[src/rtl/lif_spike_generator_if.sv]
// Bus between the current calculator and the LIF neuron: timestep strobe, current,
// neuron configuration, and the spike/potential/refractory status.
`timescale 1ns/1ps
interface lif_spike_generator_if #(
    parameter int unsigned CURRENT_WIDTH = 5,
    parameter int unsigned POT_WIDTH     = 8,
    parameter int unsigned REFRAC_WIDTH  = 4
);
    logic                     step_en;
    logic [CURRENT_WIDTH-1:0] input_current;
    logic [POT_WIDTH-1:0]     threshold;
    logic [2:0]               decay_shift;
    logic [REFRAC_WIDTH-1:0]  refractory_period;
    logic                     spike_out;
    logic [POT_WIDTH-1:0]     membrane_potential;
    logic                     refractory;

    modport master (
        output step_en, input_current, threshold, decay_shift, refractory_period,
        input  spike_out, membrane_potential, refractory
    );

    modport slave (
        input  step_en, input_current, threshold, decay_shift, refractory_period,
        output spike_out, membrane_potential, refractory
    );
endinterface

[src/rtl/lif_spike_generator.sv]
// Leaky integrate-and-fire neuron: integrates signed current per timestep strobe,
// shift leak, fires on threshold, then a refractory hold. LIF_SPIKE_COUNT_EN adds a spike counter.
`timescale 1ns/1ps
module lif_spike_generator #(
    parameter int unsigned CURRENT_WIDTH = 5,
    parameter int unsigned POT_WIDTH     = 8,
    parameter int unsigned REFRAC_WIDTH  = 4
) (
    input  logic clk,
    input  logic rst_n,
`ifdef LIF_SPIKE_COUNT_EN
    input  logic       count_clr,
    output logic [7:0] spike_count,
`endif
    lif_spike_generator_if.slave bus
);
    // Two guard bits: one for the sign, one for overflow past 2^POT_WIDTH-1
    localparam int unsigned SUM_W = POT_WIDTH + 2;

    typedef enum logic {
        INTEGRATE  = 1'b0,
        REFRACTORY = 1'b1
    } state_t;

    state_t                  state_q, state_d;
    logic [POT_WIDTH-1:0]    pot_q, pot_d;
    logic [REFRAC_WIDTH-1:0] cnt_q, cnt_d;
    logic                    spike_q, spike_d;

    logic [POT_WIDTH-1:0] leak;
    logic [SUM_W-1:0]     cur_ext;
    logic [SUM_W-1:0]     sum;
    logic [POT_WIDTH-1:0] clamped;

    assign cur_ext = {{(SUM_W-CURRENT_WIDTH){bus.input_current[CURRENT_WIDTH-1]}}, bus.input_current};

    // State register
    always_ff @(posedge clk) begin
        if (!rst_n) begin
            state_q <= INTEGRATE;
            pot_q   <= '0;
            cnt_q   <= '0;
            spike_q <= 1'b0;
        end else begin
            state_q <= state_d;
            pot_q   <= pot_d;
            cnt_q   <= cnt_d;
            spike_q <= spike_d;
        end
    end

    // Next-state: integrate/leak/fire, or count down the refractory strobes
    always_comb begin
        state_d = state_q;
        pot_d   = pot_q;
        cnt_d   = cnt_q;
        spike_d = 1'b0;
        leak    = '0;
        sum     = '0;
        clamped = '0;
        if (bus.step_en) begin
            case (state_q)
                INTEGRATE: begin
                    leak = (bus.decay_shift == 3'd0) ? '0 : (pot_q >> bus.decay_shift);
                    sum  = SUM_W'(pot_q) - SUM_W'(leak) + cur_ext;
                    if (sum[SUM_W-1])
                        clamped = '0;
                    else if (|sum[SUM_W-2:POT_WIDTH])
                        clamped = '1;
                    else
                        clamped = sum[POT_WIDTH-1:0];
                    if (clamped >= bus.threshold) begin
                        spike_d = 1'b1;
                        pot_d   = '0;
                        if (bus.refractory_period != '0) begin
                            state_d = REFRACTORY;
                            cnt_d   = bus.refractory_period;
                        end
                    end else begin
                        pot_d = clamped;
                    end
                end
                REFRACTORY: begin
                    pot_d = '0;
                    if (cnt_q == REFRAC_WIDTH'(1)) begin
                        cnt_d   = '0;
                        state_d = INTEGRATE;
                    end else begin
                        cnt_d = cnt_q - REFRAC_WIDTH'(1);
                    end
                end
                default: state_d = INTEGRATE;
            endcase
        end
    end

    assign bus.spike_out          = spike_q;
    assign bus.membrane_potential = pot_q;
    assign bus.refractory         = (state_q == REFRACTORY);

`ifdef LIF_SPIKE_COUNT_EN
    // Saturating fire counter; clear wins over a simultaneous fire
    always_ff @(posedge clk) begin
        if (!rst_n || count_clr)
            spike_count <= 8'd0;
        else if (spike_d && spike_count != 8'hFF)
            spike_count <= spike_count + 8'd1;
    end
`endif
endmodule

[src/flat_wrapper.sv]
// flat-port wrapper written by rule: the top's interface ports become plain ports
module lif_spike_generator_flat 
#(
    parameter int unsigned CURRENT_WIDTH = 5,
    parameter int unsigned POT_WIDTH     = 8,
    parameter int unsigned REFRAC_WIDTH  = 4
)
  (clk, rst_n, bus_step_en, bus_input_current, bus_threshold, bus_decay_shift, bus_refractory_period, bus_spike_out, bus_membrane_potential, bus_refractory);
  lif_spike_generator_if #(.CURRENT_WIDTH(CURRENT_WIDTH), .POT_WIDTH(POT_WIDTH), .REFRAC_WIDTH(REFRAC_WIDTH)) bus_i ();
  input  logic clk;
  input  logic rst_n;
  input wire logic [$bits(bus_i.step_en)-1:0] bus_step_en;
  input wire logic [$bits(bus_i.input_current)-1:0] bus_input_current;
  input wire logic [$bits(bus_i.threshold)-1:0] bus_threshold;
  input wire logic [$bits(bus_i.decay_shift)-1:0] bus_decay_shift;
  input wire logic [$bits(bus_i.refractory_period)-1:0] bus_refractory_period;
  output wire logic [$bits(bus_i.spike_out)-1:0] bus_spike_out;
  output wire logic [$bits(bus_i.membrane_potential)-1:0] bus_membrane_potential;
  output wire logic [$bits(bus_i.refractory)-1:0] bus_refractory;
  assign bus_i.step_en = bus_step_en;
  assign bus_i.input_current = bus_input_current;
  assign bus_i.threshold = bus_threshold;
  assign bus_i.decay_shift = bus_decay_shift;
  assign bus_i.refractory_period = bus_refractory_period;
  assign bus_spike_out = bus_i.spike_out;
  assign bus_membrane_potential = bus_i.membrane_potential;
  assign bus_refractory = bus_i.refractory;
  lif_spike_generator #(.CURRENT_WIDTH(CURRENT_WIDTH), .POT_WIDTH(POT_WIDTH), .REFRAC_WIDTH(REFRAC_WIDTH)) u_core (.clk(clk), .rst_n(rst_n), .bus(bus_i));
endmodule
[config.mk]
export PLATFORM = asap7
export DESIGN_NAME = lif_spike_generator_flat
export DESIGN_NICKNAME = d
export VERILOG_FILES = /design/src/rtl/lif_spike_generator_if.sv /design/src/rtl/lif_spike_generator.sv /design/src/flat_wrapper.sv
export SDC_FILE = /design/constraint.sdc
export NUM_CORES = 1
export LEC_CHECK = 0
export CAP_MARGIN = 40
export CORE_ASPECT_RATIO = 1.1
export CORE_MARGIN = 1
export CORE_UTILIZATION = 45
export CORNER = BC
export DETAILED_ROUTE_END_ITERATION = 10
export DONT_BUFFER_PORTS = 1
export HOLD_SLACK_MARGIN = 10.0
export SLEW_MARGIN = 20
export SYNTH_ARGS = -nofsm -noshare
export SYNTH_HDL_FRONTEND = slang
export SYNTH_SLANG_ARGS = --single-unit
[constraint.sdc]
# times in ps, capacitances in fF
create_clock -name clk -period 480 [get_ports clk]
set_input_delay 24 -clock clk [delete_from_list [all_inputs] [get_ports clk]]
set_output_delay 24 -clock clk [all_outputs]
set_load 5 [all_outputs]
**Word-level counts from Yosys, hierarchy flattened**

Cells that the tools add are included.

- Bits of input ports: 23
- Output and inout port bits: 10
- Bits in registers: 14
- Logic and storage cells: 35

- Shift operators: 1
- Magnitude comparators: 1
- Bitwise operators: 3
- Add/subtract/negate cells: 3
- Multiplexer cells: 16
- Reductions and logical operators: 4
- Eq/ne operators: 3

Operators with widths:

| kind | number |
|---|---|
| $mux 8 | 6 |
| $pmux 8 s2 | 1 |
| $mux 4 | 3 |
| $add 10x10->10 | 1 |
| $sub 8x8->9 | 1 |
| $ge 8x8->1 | 1 |
| $pmux 4 s2 | 1 |
| $shr 8x3->8 | 1 |
| $eq 4x1->1 const B | 1 |
| $mux 1 | 4 |
| $ne 2x1->1 const B | 2 |
| $reduce_bool 4->1 | 1 |
| $sub 4x1->4 const B | 1 |
| $logic_not 3->1 | 1 |
| $not 1->1 | 3 |
| $reduce_and 3->1 | 1 |
| $reduce_or 3->1 | 1 |
| $pmux 1 s2 | 1 |

**Longest topological paths before layout**

Gate-level depths: netlist (run 1).

- Word-level depth: 11
- Depth in mapped cells: 23
- Mapped depth without buffers: 19

**Worst setup path after synthesis (run 1)**

No wires, ideal clock.

- Path kind: reg2reg
- Start: reg u_core.pot_q[4] (netlist: u_core.bus.membrane_potential[4])
- End: reg u_core.state_q (netlist: u_core.bus.refractory)
- Required time: 465.0 ps
- Stages on the path, launching flop included: 22
- Setup slack: -21.8 ps
- Data arrival time: 486.7 ps
- Clock period less this slack: 501.8 ps
- Buffers on the path: 3
- Setup time: 15.0 ps
- Cell sequence: DFFHQNx1 > BUFx3 > INVx2 > OA211x2 > OA21x2 > OAI21x1 > FAx1 > FAx1 > INVx1 > FAx1 > FAx1 > BUFx2 > OR2x2 > OR4x1 > AO21x1 > OA211x2 > OAI21x1 > AO31x2 > AO21x1 > BUFx6f > AO22x1 > AND2x2

- Cells in the longest elaborated chain, start to end: 11

RTL lines:

| item | line | RTL |
|---|---|---|
| from (decl) | lif_spike_generator.sv:26 | `logic [POT_WIDTH-1:0] pot_q, pot_d;` |
| from (signal assigned) | lif_spike_generator.sv:46 | `pot_q <= pot_d;` |
| $shr 8x3->8 | lif_spike_generator.sv:64 | `leak = (bus.decay_shift == 3'd0) ? '0 : (pot_q >> bus.decay_shift);` |
| $mux 8 | lif_spike_generator.sv:64 |  |
| $sub 8x8->9 (*) | lif_spike_generator.sv:65 | `sum = SUM_W'(pot_q) - SUM_W'(leak) + cur_ext;` |
| $add 10x10->10 (*) | lif_spike_generator.sv:65 |  |
| $mux 8 | lif_spike_generator.sv:68 | `else if (\|sum[SUM_W-2:POT_WIDTH])` |
| $mux 8 (*) | lif_spike_generator.sv:66 | `if (sum[SUM_W-1])` |
| $mux 8 (*) | lif_spike_generator.sv:62 | `case (state_q)` |
| $mux 8 (*) | lif_spike_generator.sv:61 | `if (bus.step_en) begin` |
| $ge 8x8->1 (*) | lif_spike_generator.sv:72 | `if (clamped >= bus.threshold) begin` |
| $mux 1 (*) | lif_spike_generator.sv:72 |  |
| $pmux 1 s2 (*) | lif_spike_generator.sv:62 |  |
| to (signal assigned) | lif_spike_generator.sv:45 | `state_q <= state_d;` |
| to (decl) | lif_spike_generator.sv:25 | `state_t state_q, state_d;` |

Mark *: on every way between the ends. The rest lies on a longest branch, timed or not. The select of a mux whose other input is x is not followed.
A chain may end at the register's enable or synchronous reset.

**Final worst setup path (run 1)**

- Start: reg u_core.pot_q[4] (netlist: u_core.bus.membrane_potential[4])
- End: reg u_core.pot_q[6] (netlist: u_core.bus.membrane_potential[6])

- Cells in the longest elaborated chain, start to end: 11

RTL lines:

| item | line |
|---|---|
| $shr 8x3->8 | lif_spike_generator.sv:64 |
| $mux 8 | lif_spike_generator.sv:64 |
| $sub 8x8->9 (*) | lif_spike_generator.sv:65 |
| $add 10x10->10 (*) | lif_spike_generator.sv:65 |
| $mux 8 | lif_spike_generator.sv:68 |
| $mux 8 (*) | lif_spike_generator.sv:66 |
| $mux 8 (*) | lif_spike_generator.sv:62 |
| $mux 8 (*) | lif_spike_generator.sv:61 |
| $ge 8x8->1 | lif_spike_generator.sv:72 |
| $mux 8 (*) | lif_spike_generator.sv:72 |
| $pmux 8 s2 (*) | lif_spike_generator.sv:62 |

Marks and branches as above.

==> flow_metrics.env, run 1 <==
export IMPL_final_nets=331
export IMPL_required_ps=507
export IMPL_yosys_area_share_adder_pct=5.00
export IMPL_place_gp_congestion=0.528
export IMPL_synth_area_leaders="DFFHQNx1 (13%), XNOR2x2 (8.5%), AO21x1 (6.3%), AND2x2 (6.0%), OA21x2 (4.5%)"
export IMPL_synth_warnings=1
export IMPL_skew_ps=2.15
export IMPL_synthArstFlopShare_pct=0
export IMPL_cpPeakStageDelay_ps=52
export IMPL_cts_tree="built"
export IMPL_cts_root_buf="BUFx2"
export IMPL_drtPass1Iterations=2
export IMPL_finalMaxSlewViolations=0
export IMPL_post_route_period_util_pct=98.0
export IMPL_drt_iter0_markers=44
export IMPL_netlist_top_cells_count="INVx1 (30), AO21x1 (23), AND2x2 (22), XNOR2x2 (17)"
export IMPL_path_cells="AND2x2 > AO211x2 > AOI22x1 > INVx1 > FAx1 > BUFx3 > AO21x1 > OA21x2 > AO32x1 > BUFx3 > OA21x2 > AND4x1 > AND2x2 > AO32x1 > XNOR2x1 > MAJx2 > XNOR2x2 > NOR2x1 > AO21x1 > BUFx3 > OAI22x1 > AND2x2"
export IMPL_min_path_type="input port to register"
export IMPL_dp_cells=355
export IMPL_hold_viol_final=0
export IMPL_postRouteAntennaNets=0
export IMPL_start_util_pct=46.5
export IMPL_cts_path_max_buffers=2
export IMPL_numClockSinks=14
export IMPL_hpwl_um=536
export IMPL_cts_buffers_inserted=3
export IMPL_via_per_inst=6.80
export IMPL_worst_slew_pin_slew_ps=80.3
export IMPL_n_fill_cell=405
export IMPL_grt_total_usage_pct=7.33
export IMPL_synth_compound_area_share_pct=35.0
export IMPL_die_y_um=10.9
export IMPL_run_status="finished, final reports clean"
export IMPL_path_buf_inv=4
export IMPL_max_freq_mhz=2130
export IMPL_avgRoutedWirePerCell_um=1.76
export IMPL_path_class="register to register"
export IMPL_wl_m4_um=57
export IMPL_layoutNonFillerInstCount=367
export IMPL_path_clk_slew_ps=20
export IMPL_max_slew_margin_rel_pct=74.9
export IMPL_synth_ff_type="DFFHQNx1"
export IMPL_synth_xor_area_share_pct=10.6
export IMPL_synth_largest_area_cell="DFFHQNx1"
export IMPL_rsz0062_at_grt="true"
export IMPL_cp_arrival_ps=497
export IMPL_start_kind="register"
export IMPL_avgSynthCellArea_um2=0.116
export IMPL_ctsHtreeMaxLevel=1
export IMPL_ys_seq_area_share_pct=12.7
export IMPL_drv_cap=0
export IMPL_vias=2494
export IMPL_grt_pass1_wl_mm=1.06
export IMPL_antenna_cells=0
export IMPL_path_delay_family="compound AO/OA/AOI/OAI gates"
export IMPL_setup_viol=0
export IMPL_core_area_um2=69.1
export IMPL_numPortBuffers=0
export IMPL_grt_max_degree=17
export IMPL_synth_fp_nets=304
export IMPL_cpMaxStageDelayCell="DFFHQNx2"
export IMPL_clk_latency_ps=32
export IMPL_grt_pass1_vias=2291
export IMPL_io_pins=33
export IMPL_area_growth_pct=12.9
export IMPL_layout_drive_gt1_share_pct=46.9
export IMPL_synthesis_area_um2=32.1
export IMPL_ys_ff_latch=14
export IMPL_synth_comb_area_leader="compound AO/OA/AOI/OAI gates"
export IMPL_synth_most_common_cell="INVx1"
export IMPL_num_rows=32
export IMPL_wl_m2_um=246
export IMPL_period_minus_slack_ps=470
export IMPL_yosys_area_top_type_share_pct=12.7
export IMPL_end_kind="register"
export IMPL_yosys_area_share_simple_pct=26.0
export IMPL_drc_errors=0
export IMPL_wl_um=647
export IMPL_dieArea_um2=109
export IMPL_overflow=0
export IMPL_wl_m3_um=324
export IMPL_die_w_um=10.0
export IMPL_synth_cell_types=40
export IMPL_syn_inst=277
export IMPL_crit_fanout=5
-- final cells by class --
type | instances | area, µm² | area share (%)
flip-flops and latches | 14 | 4.10 | 11.3
well taps | 64 | 1.87 | 5.15
repair buffers | 42 | 3.73 | 10.3
multi-input cells | 209 | 24.6 | 67.9
inverters | 34 | 1.59 | 4.39
clock buffers | 4 | 0.335 | 0.926
-- flip-flops by register name, summed over array words and instances, names as in the netlist --
register                       flops
u_core.cnt_q                       4
u_core.bus.spike_out               1
u_core.bus.refractory              1
u_core.bus.membrane_potential      8
-- stage by stage --
step / worst slack [ps] / instance area, µm² / setup TNS [ps] / hold WS, ps / utilization (%)
floorplan: -4.46 / 32.2 / -4.46 / 31.2 / -
global placement: -7.44 / 35.2 / -48.6 / 24.9 / 51.0
detailed placement: -13.2 / 35.2 / -116 / 25.1 / 51.0
CTS: 3.49 / 36.0 / 0 / 12.4 / 52.1
global route: -6.58 / 36.2 / -33.3 / 13.0 / 52.4
finish: 9.78 / 36.2 / 0 / 13.5 / 52.4
-- logic make-up (layout without fill, tap and decap cells) --
group           Yosys count  after routing
simple gates             88             88
buf+inv                  54             80
compound gates           90             90
flops                    14             14
xor+xnor                 21             21
fa+ha+maj                10             10
-- routing by layer --
metal,GRT usage (%),up-vias,part of all wire (%)
M4,2.30,15,8.8
M5,1.40,0,3.1
M3,15.0,119,50
M7,0,-,0
M1,-,1016,-
M2,16.7,1344,38
M6,0,0,0
-- cells in the final DEF (no fill, tap or decap), types with 3 or more instances in the layout --
cell	n
OR3x1	7
XNOR2x2	17
AO22x1	3
OAI21x1	6
AND3x1	13
OR5x1	3
AO21x1	22
OA211x2	9
FAx1	4
NAND2x1	10
AOI21x1	7
BUFx3	36
OR4x1	7
OAI22x1	6
OR2x2	8
INVx2	3
AOI211x1	3
INVx1	30
AND2x2	22
NOR2x1	10
NOR3x1	3
DFFHQNx1	13
AO211x2	4
OA21x2	14
MAJx2	6
BUFx2	7
AO32x1	5
-- final timing paths --
kind	from	endpoint	slack (ps)	cells past startpoint
max	u_core.bus.membrane_potential[4]$_SDFFE_PN0P_	u_core.bus.membrane_potential[6]$_SDFFE_PN0P_	10	22
min	bus_refractory_period[0]	u_core.cnt_q[0]$_SDFFE_PN0P_	13	3
max reg2reg	u_core.bus.membrane_potential[4]$_SDFFE_PN0P_	u_core.bus.membrane_potential[6]$_SDFFE_PN0P_	10	22
min reg2reg	u_core.cnt_q[2]$_SDFFE_PN0P_	u_core.cnt_q[2]$_SDFFE_PN0P_	50	2
-- worst min-delay path: stages --
cell and delay, ps:
BUFx2 13, AOI21x1 9, AOI221x1 12
-- what timing repair did --
| item | in CTS | in global routing |
|---|---|---|
| pin swaps | 2 | 18 |
| hold buffers | 4 | 0 |
| setup buffers | 1 | 3 |
| endpoints found under the setup margin | 13 | 12 |
| gates resized for setup | 2 | 0 |
| endpoints found under the hold margin | 14 | 0 |
Power of run 1 is not shown: default switching activity piles up to over one toggle a cycle in this logic, so the estimate is an artifact.
==> run 2: changes to the inputs <==
- clock period: 480 -> 550 ps (I/O delays scaled with it)
==> run 2 against run 1 <==
Count of clock-buffer cells in the layout did not move. First-iteration DRC count increased by 52%. Via count is 6.2% lower. Register-to-register slack improved by 27 ps. Die area stayed put. Sequential cell count did not move. Setup slack better by 27 ps. Utilization shrank 4.2 points. Design area down 8.1%. Global-route usage fell by 0.28 points. Cell count fell by 8.4%. Critical endpoint is now u_core.cnt_q[3]$_SDFFE_PN0P_. Largest cell class unchanged. Highest routed layer unchanged.
==> flow_metrics.env, run 2 (synthesized netlist as in run 1, its figures left out) <==
export IMPL_largest_reg_flops=8
export IMPL_path_buf_inv=3
export IMPL_hp_start="bus_refractory_period[0]"
export IMPL_hpwl_um=507
export IMPL_layout_drive_gt1_share_pct=40.1
export IMPL_antenna_cells=0
export IMPL_multi_input_area_um2=24.6
export IMPL_post_route_period_util_pct=93.2
export IMPL_hold_viol_final=0
export IMPL_final_nets=300
export IMPL_place_gp_congestion=0.519
export IMPL_die_y_um=10.9
export IMPL_clk_latency_ps=33
export IMPL_vias=2339
export IMPL_finalSetupTns_ps=0
export IMPL_grt_max_degree=17
export IMPL_num_rows=32
export IMPL_grt_pass1_vias=2161
export IMPL_required_ps=575
export IMPL_drv_cap=0
export IMPL_cpMaxStageDelayCell="FAx1"
export IMPL_max_slew_margin_rel_pct=75.3
export IMPL_max_freq_mhz=1950
export IMPL_ctsHtreeMaxLevel=1
export IMPL_seqCellArea_um2=4.08
export IMPL_worst_slew_pin_slew_ps=79.1
export IMPL_cts_root_buf="BUFx2"
export IMPL_path_cells="INVx2 > OA211x2 > OA21x2 > OAI21x1 > FAx1 > FAx1 > INVx1 > FAx1 > FAx1 > BUFx3 > OA31x2 > OA21x2 > NAND2x1 > OA21x2 > XNOR2x2 > AO31x2 > AO21x1 > NAND2x1 > OA211x2"
export IMPL_cts_path_max_buffers=2
export IMPL_setup_viol=0
export IMPL_layout_common_cells="INVx1 (30), AO21x1 (23), AND2x2 (22), XNOR2x2 (17)"
export IMPL_cpPeakStageDelay_ps=54
export IMPL_core_area_um2=69.1
export IMPL_die_w_um=10.0
export IMPL_run_status="finished, final reports clean"
export IMPL_wl_m2_um=250
export IMPL_rsz0062_at_grt="false"
export IMPL_wl_m4_um=46
export IMPL_numClockSinks=14
export IMPL_utilization_pct=48.2
export IMPL_via_per_inst=6.96
export IMPL_crit_start="u_core.bus.membrane_potential[4]$_SDFFE_PN0P_"
export IMPL_cts_buffers_inserted=3
export IMPL_path_delay_family="compound AO/OA/AOI/OAI gates"
export IMPL_reg2reg_from="u_core.bus.membrane_potential[4]$_SDFFE_PN0P_"
export IMPL_overflow=0
export IMPL_finalMaxSlewViolations=0
export IMPL_wl_m3_um=300
export IMPL_worst_path_most_repeated_cell="FAx1"
export IMPL_start_kind="register"
export IMPL_path_class="register to register"
export IMPL_grt_total_usage_pct=7.05
export IMPL_skew_ps=2.89
export IMPL_wl_um=628
export IMPL_dieArea_um2=109
export IMPL_grt_pass1_wl_mm=1.02
export IMPL_cts_tree="built"
export IMPL_postRouteAntennaNets=0
export IMPL_place_ws_ps=34.9
export IMPL_drc_errors=0
export IMPL_min_path_type="input port to register"
export IMPL_cp_arrival_ps=537
export IMPL_crit_fanout=9
export IMPL_area_growth_pct=3.82
export IMPL_n_fill_cell=394
export IMPL_hold_ws_ps=17.5
export IMPL_numPortBuffers=0
export IMPL_end_kind="register"
export IMPL_worst_slack_ps=37.2
export IMPL_period_minus_slack_ps=513
export IMPL_drtPass1Iterations=4
export IMPL_start_util_pct=46.5
export IMPL_io_pins=33
export IMPL_drt_iter0_markers=67
export IMPL_path_clk_slew_ps=21
export IMPL_layout_commonest_cell="INVx1"
export IMPL_avgRoutedWirePerCell_um=1.87
-- run 2: cell count changes in the layout (fill, tap and decap cells not counted) --
cell | before | now
INVx5 | 1 | 0
DFFHQNx1 | 13 | 14
AO21x1 | 22 | 23
BUFx6f | 2 | 0
INVx2 | 3 | 4
DFFHQNx2 | 1 | 0
BUFx3 | 36 | 6
BUFx2 | 7 | 8
AO21x2 | 1 | 0
-- run 2: layer usage --
layer | part of all wire (%) | track usage, % | vias up
M7 | 0 | 0 | -
M6 | 0 | 0 | 0
M5 | 4.8 | 2.53 | 0
M4 | 7.3 | 1.62 | 22
M3 | 48 | 14.1 | 103
M2 | 40 | 16.0 | 1260
M1 | - | - | 954
-- run 2: timing repair --
| action | in CTS | in global routing |
|---|---|---|
| hold buffers | 5 | 0 |
| setup buffers | 0 | 0 |
| resized for setup | 0 | 0 |
| endpoints found under the hold margin | 14 | 0 |
-- run 2: final timing paths --
path | endpoint | slack, ps | depth (start not counted)
worst min-delay path | u_core.cnt_q[0]$_SDFFE_PN0P_ | 17 | 3
worst max register to register | u_core.cnt_q[3]$_SDFFE_PN0P_ | 37 | 19
worst min register to register | u_core.cnt_q[2]$_SDFFE_PN0P_ | 49 | 2
worst max-delay path | u_core.cnt_q[3]$_SDFFE_PN0P_ | 37 | 19
-- run 2: area by class of cell --
| cell class | count | share of cell area (%) |
|---|---|---|
| flip-flops and latches | 14 | 12.3 |
| well taps | 64 | 5.60 |
| inverters | 34 | 4.64 |
| multi-input cells | 209 | 73.8 |
| clock buffers | 4 | 1.01 |
| repair buffers | 11 | 2.67 |
-- run 2: through the flow --
| stage | cell area [µm²] | instances |
|---|---|---|
| 2_1_floorplan | 32.1 | 277 |
| 3_3_place_gp | 32.6 | 327 |
| 3_5_place_dp | 32.6 | 327 |
| 4_1_cts | 33.3 | 336 |
| 5_1_grt | 33.3 | 336 |
| 6_report | 33.3 | 336 |
-- run 2: worst register-to-register path, stage delays in order (launching register included) --
cell and delay (ps):
DFFHQNx1 48, INVx2 18, OA211x2 26, OA21x2 21
OAI21x1 16, FAx1 54, FAx1 26, INVx1 13
FAx1 34, FAx1 31, BUFx3 25, OA31x2 18
OA21x2 21, NAND2x1 15, OA21x2 20, XNOR2x2 26
AO31x2 17, AO21x1 35, NAND2x1 18, OA211x2 21
Power of run 2 is left out for the same reason.
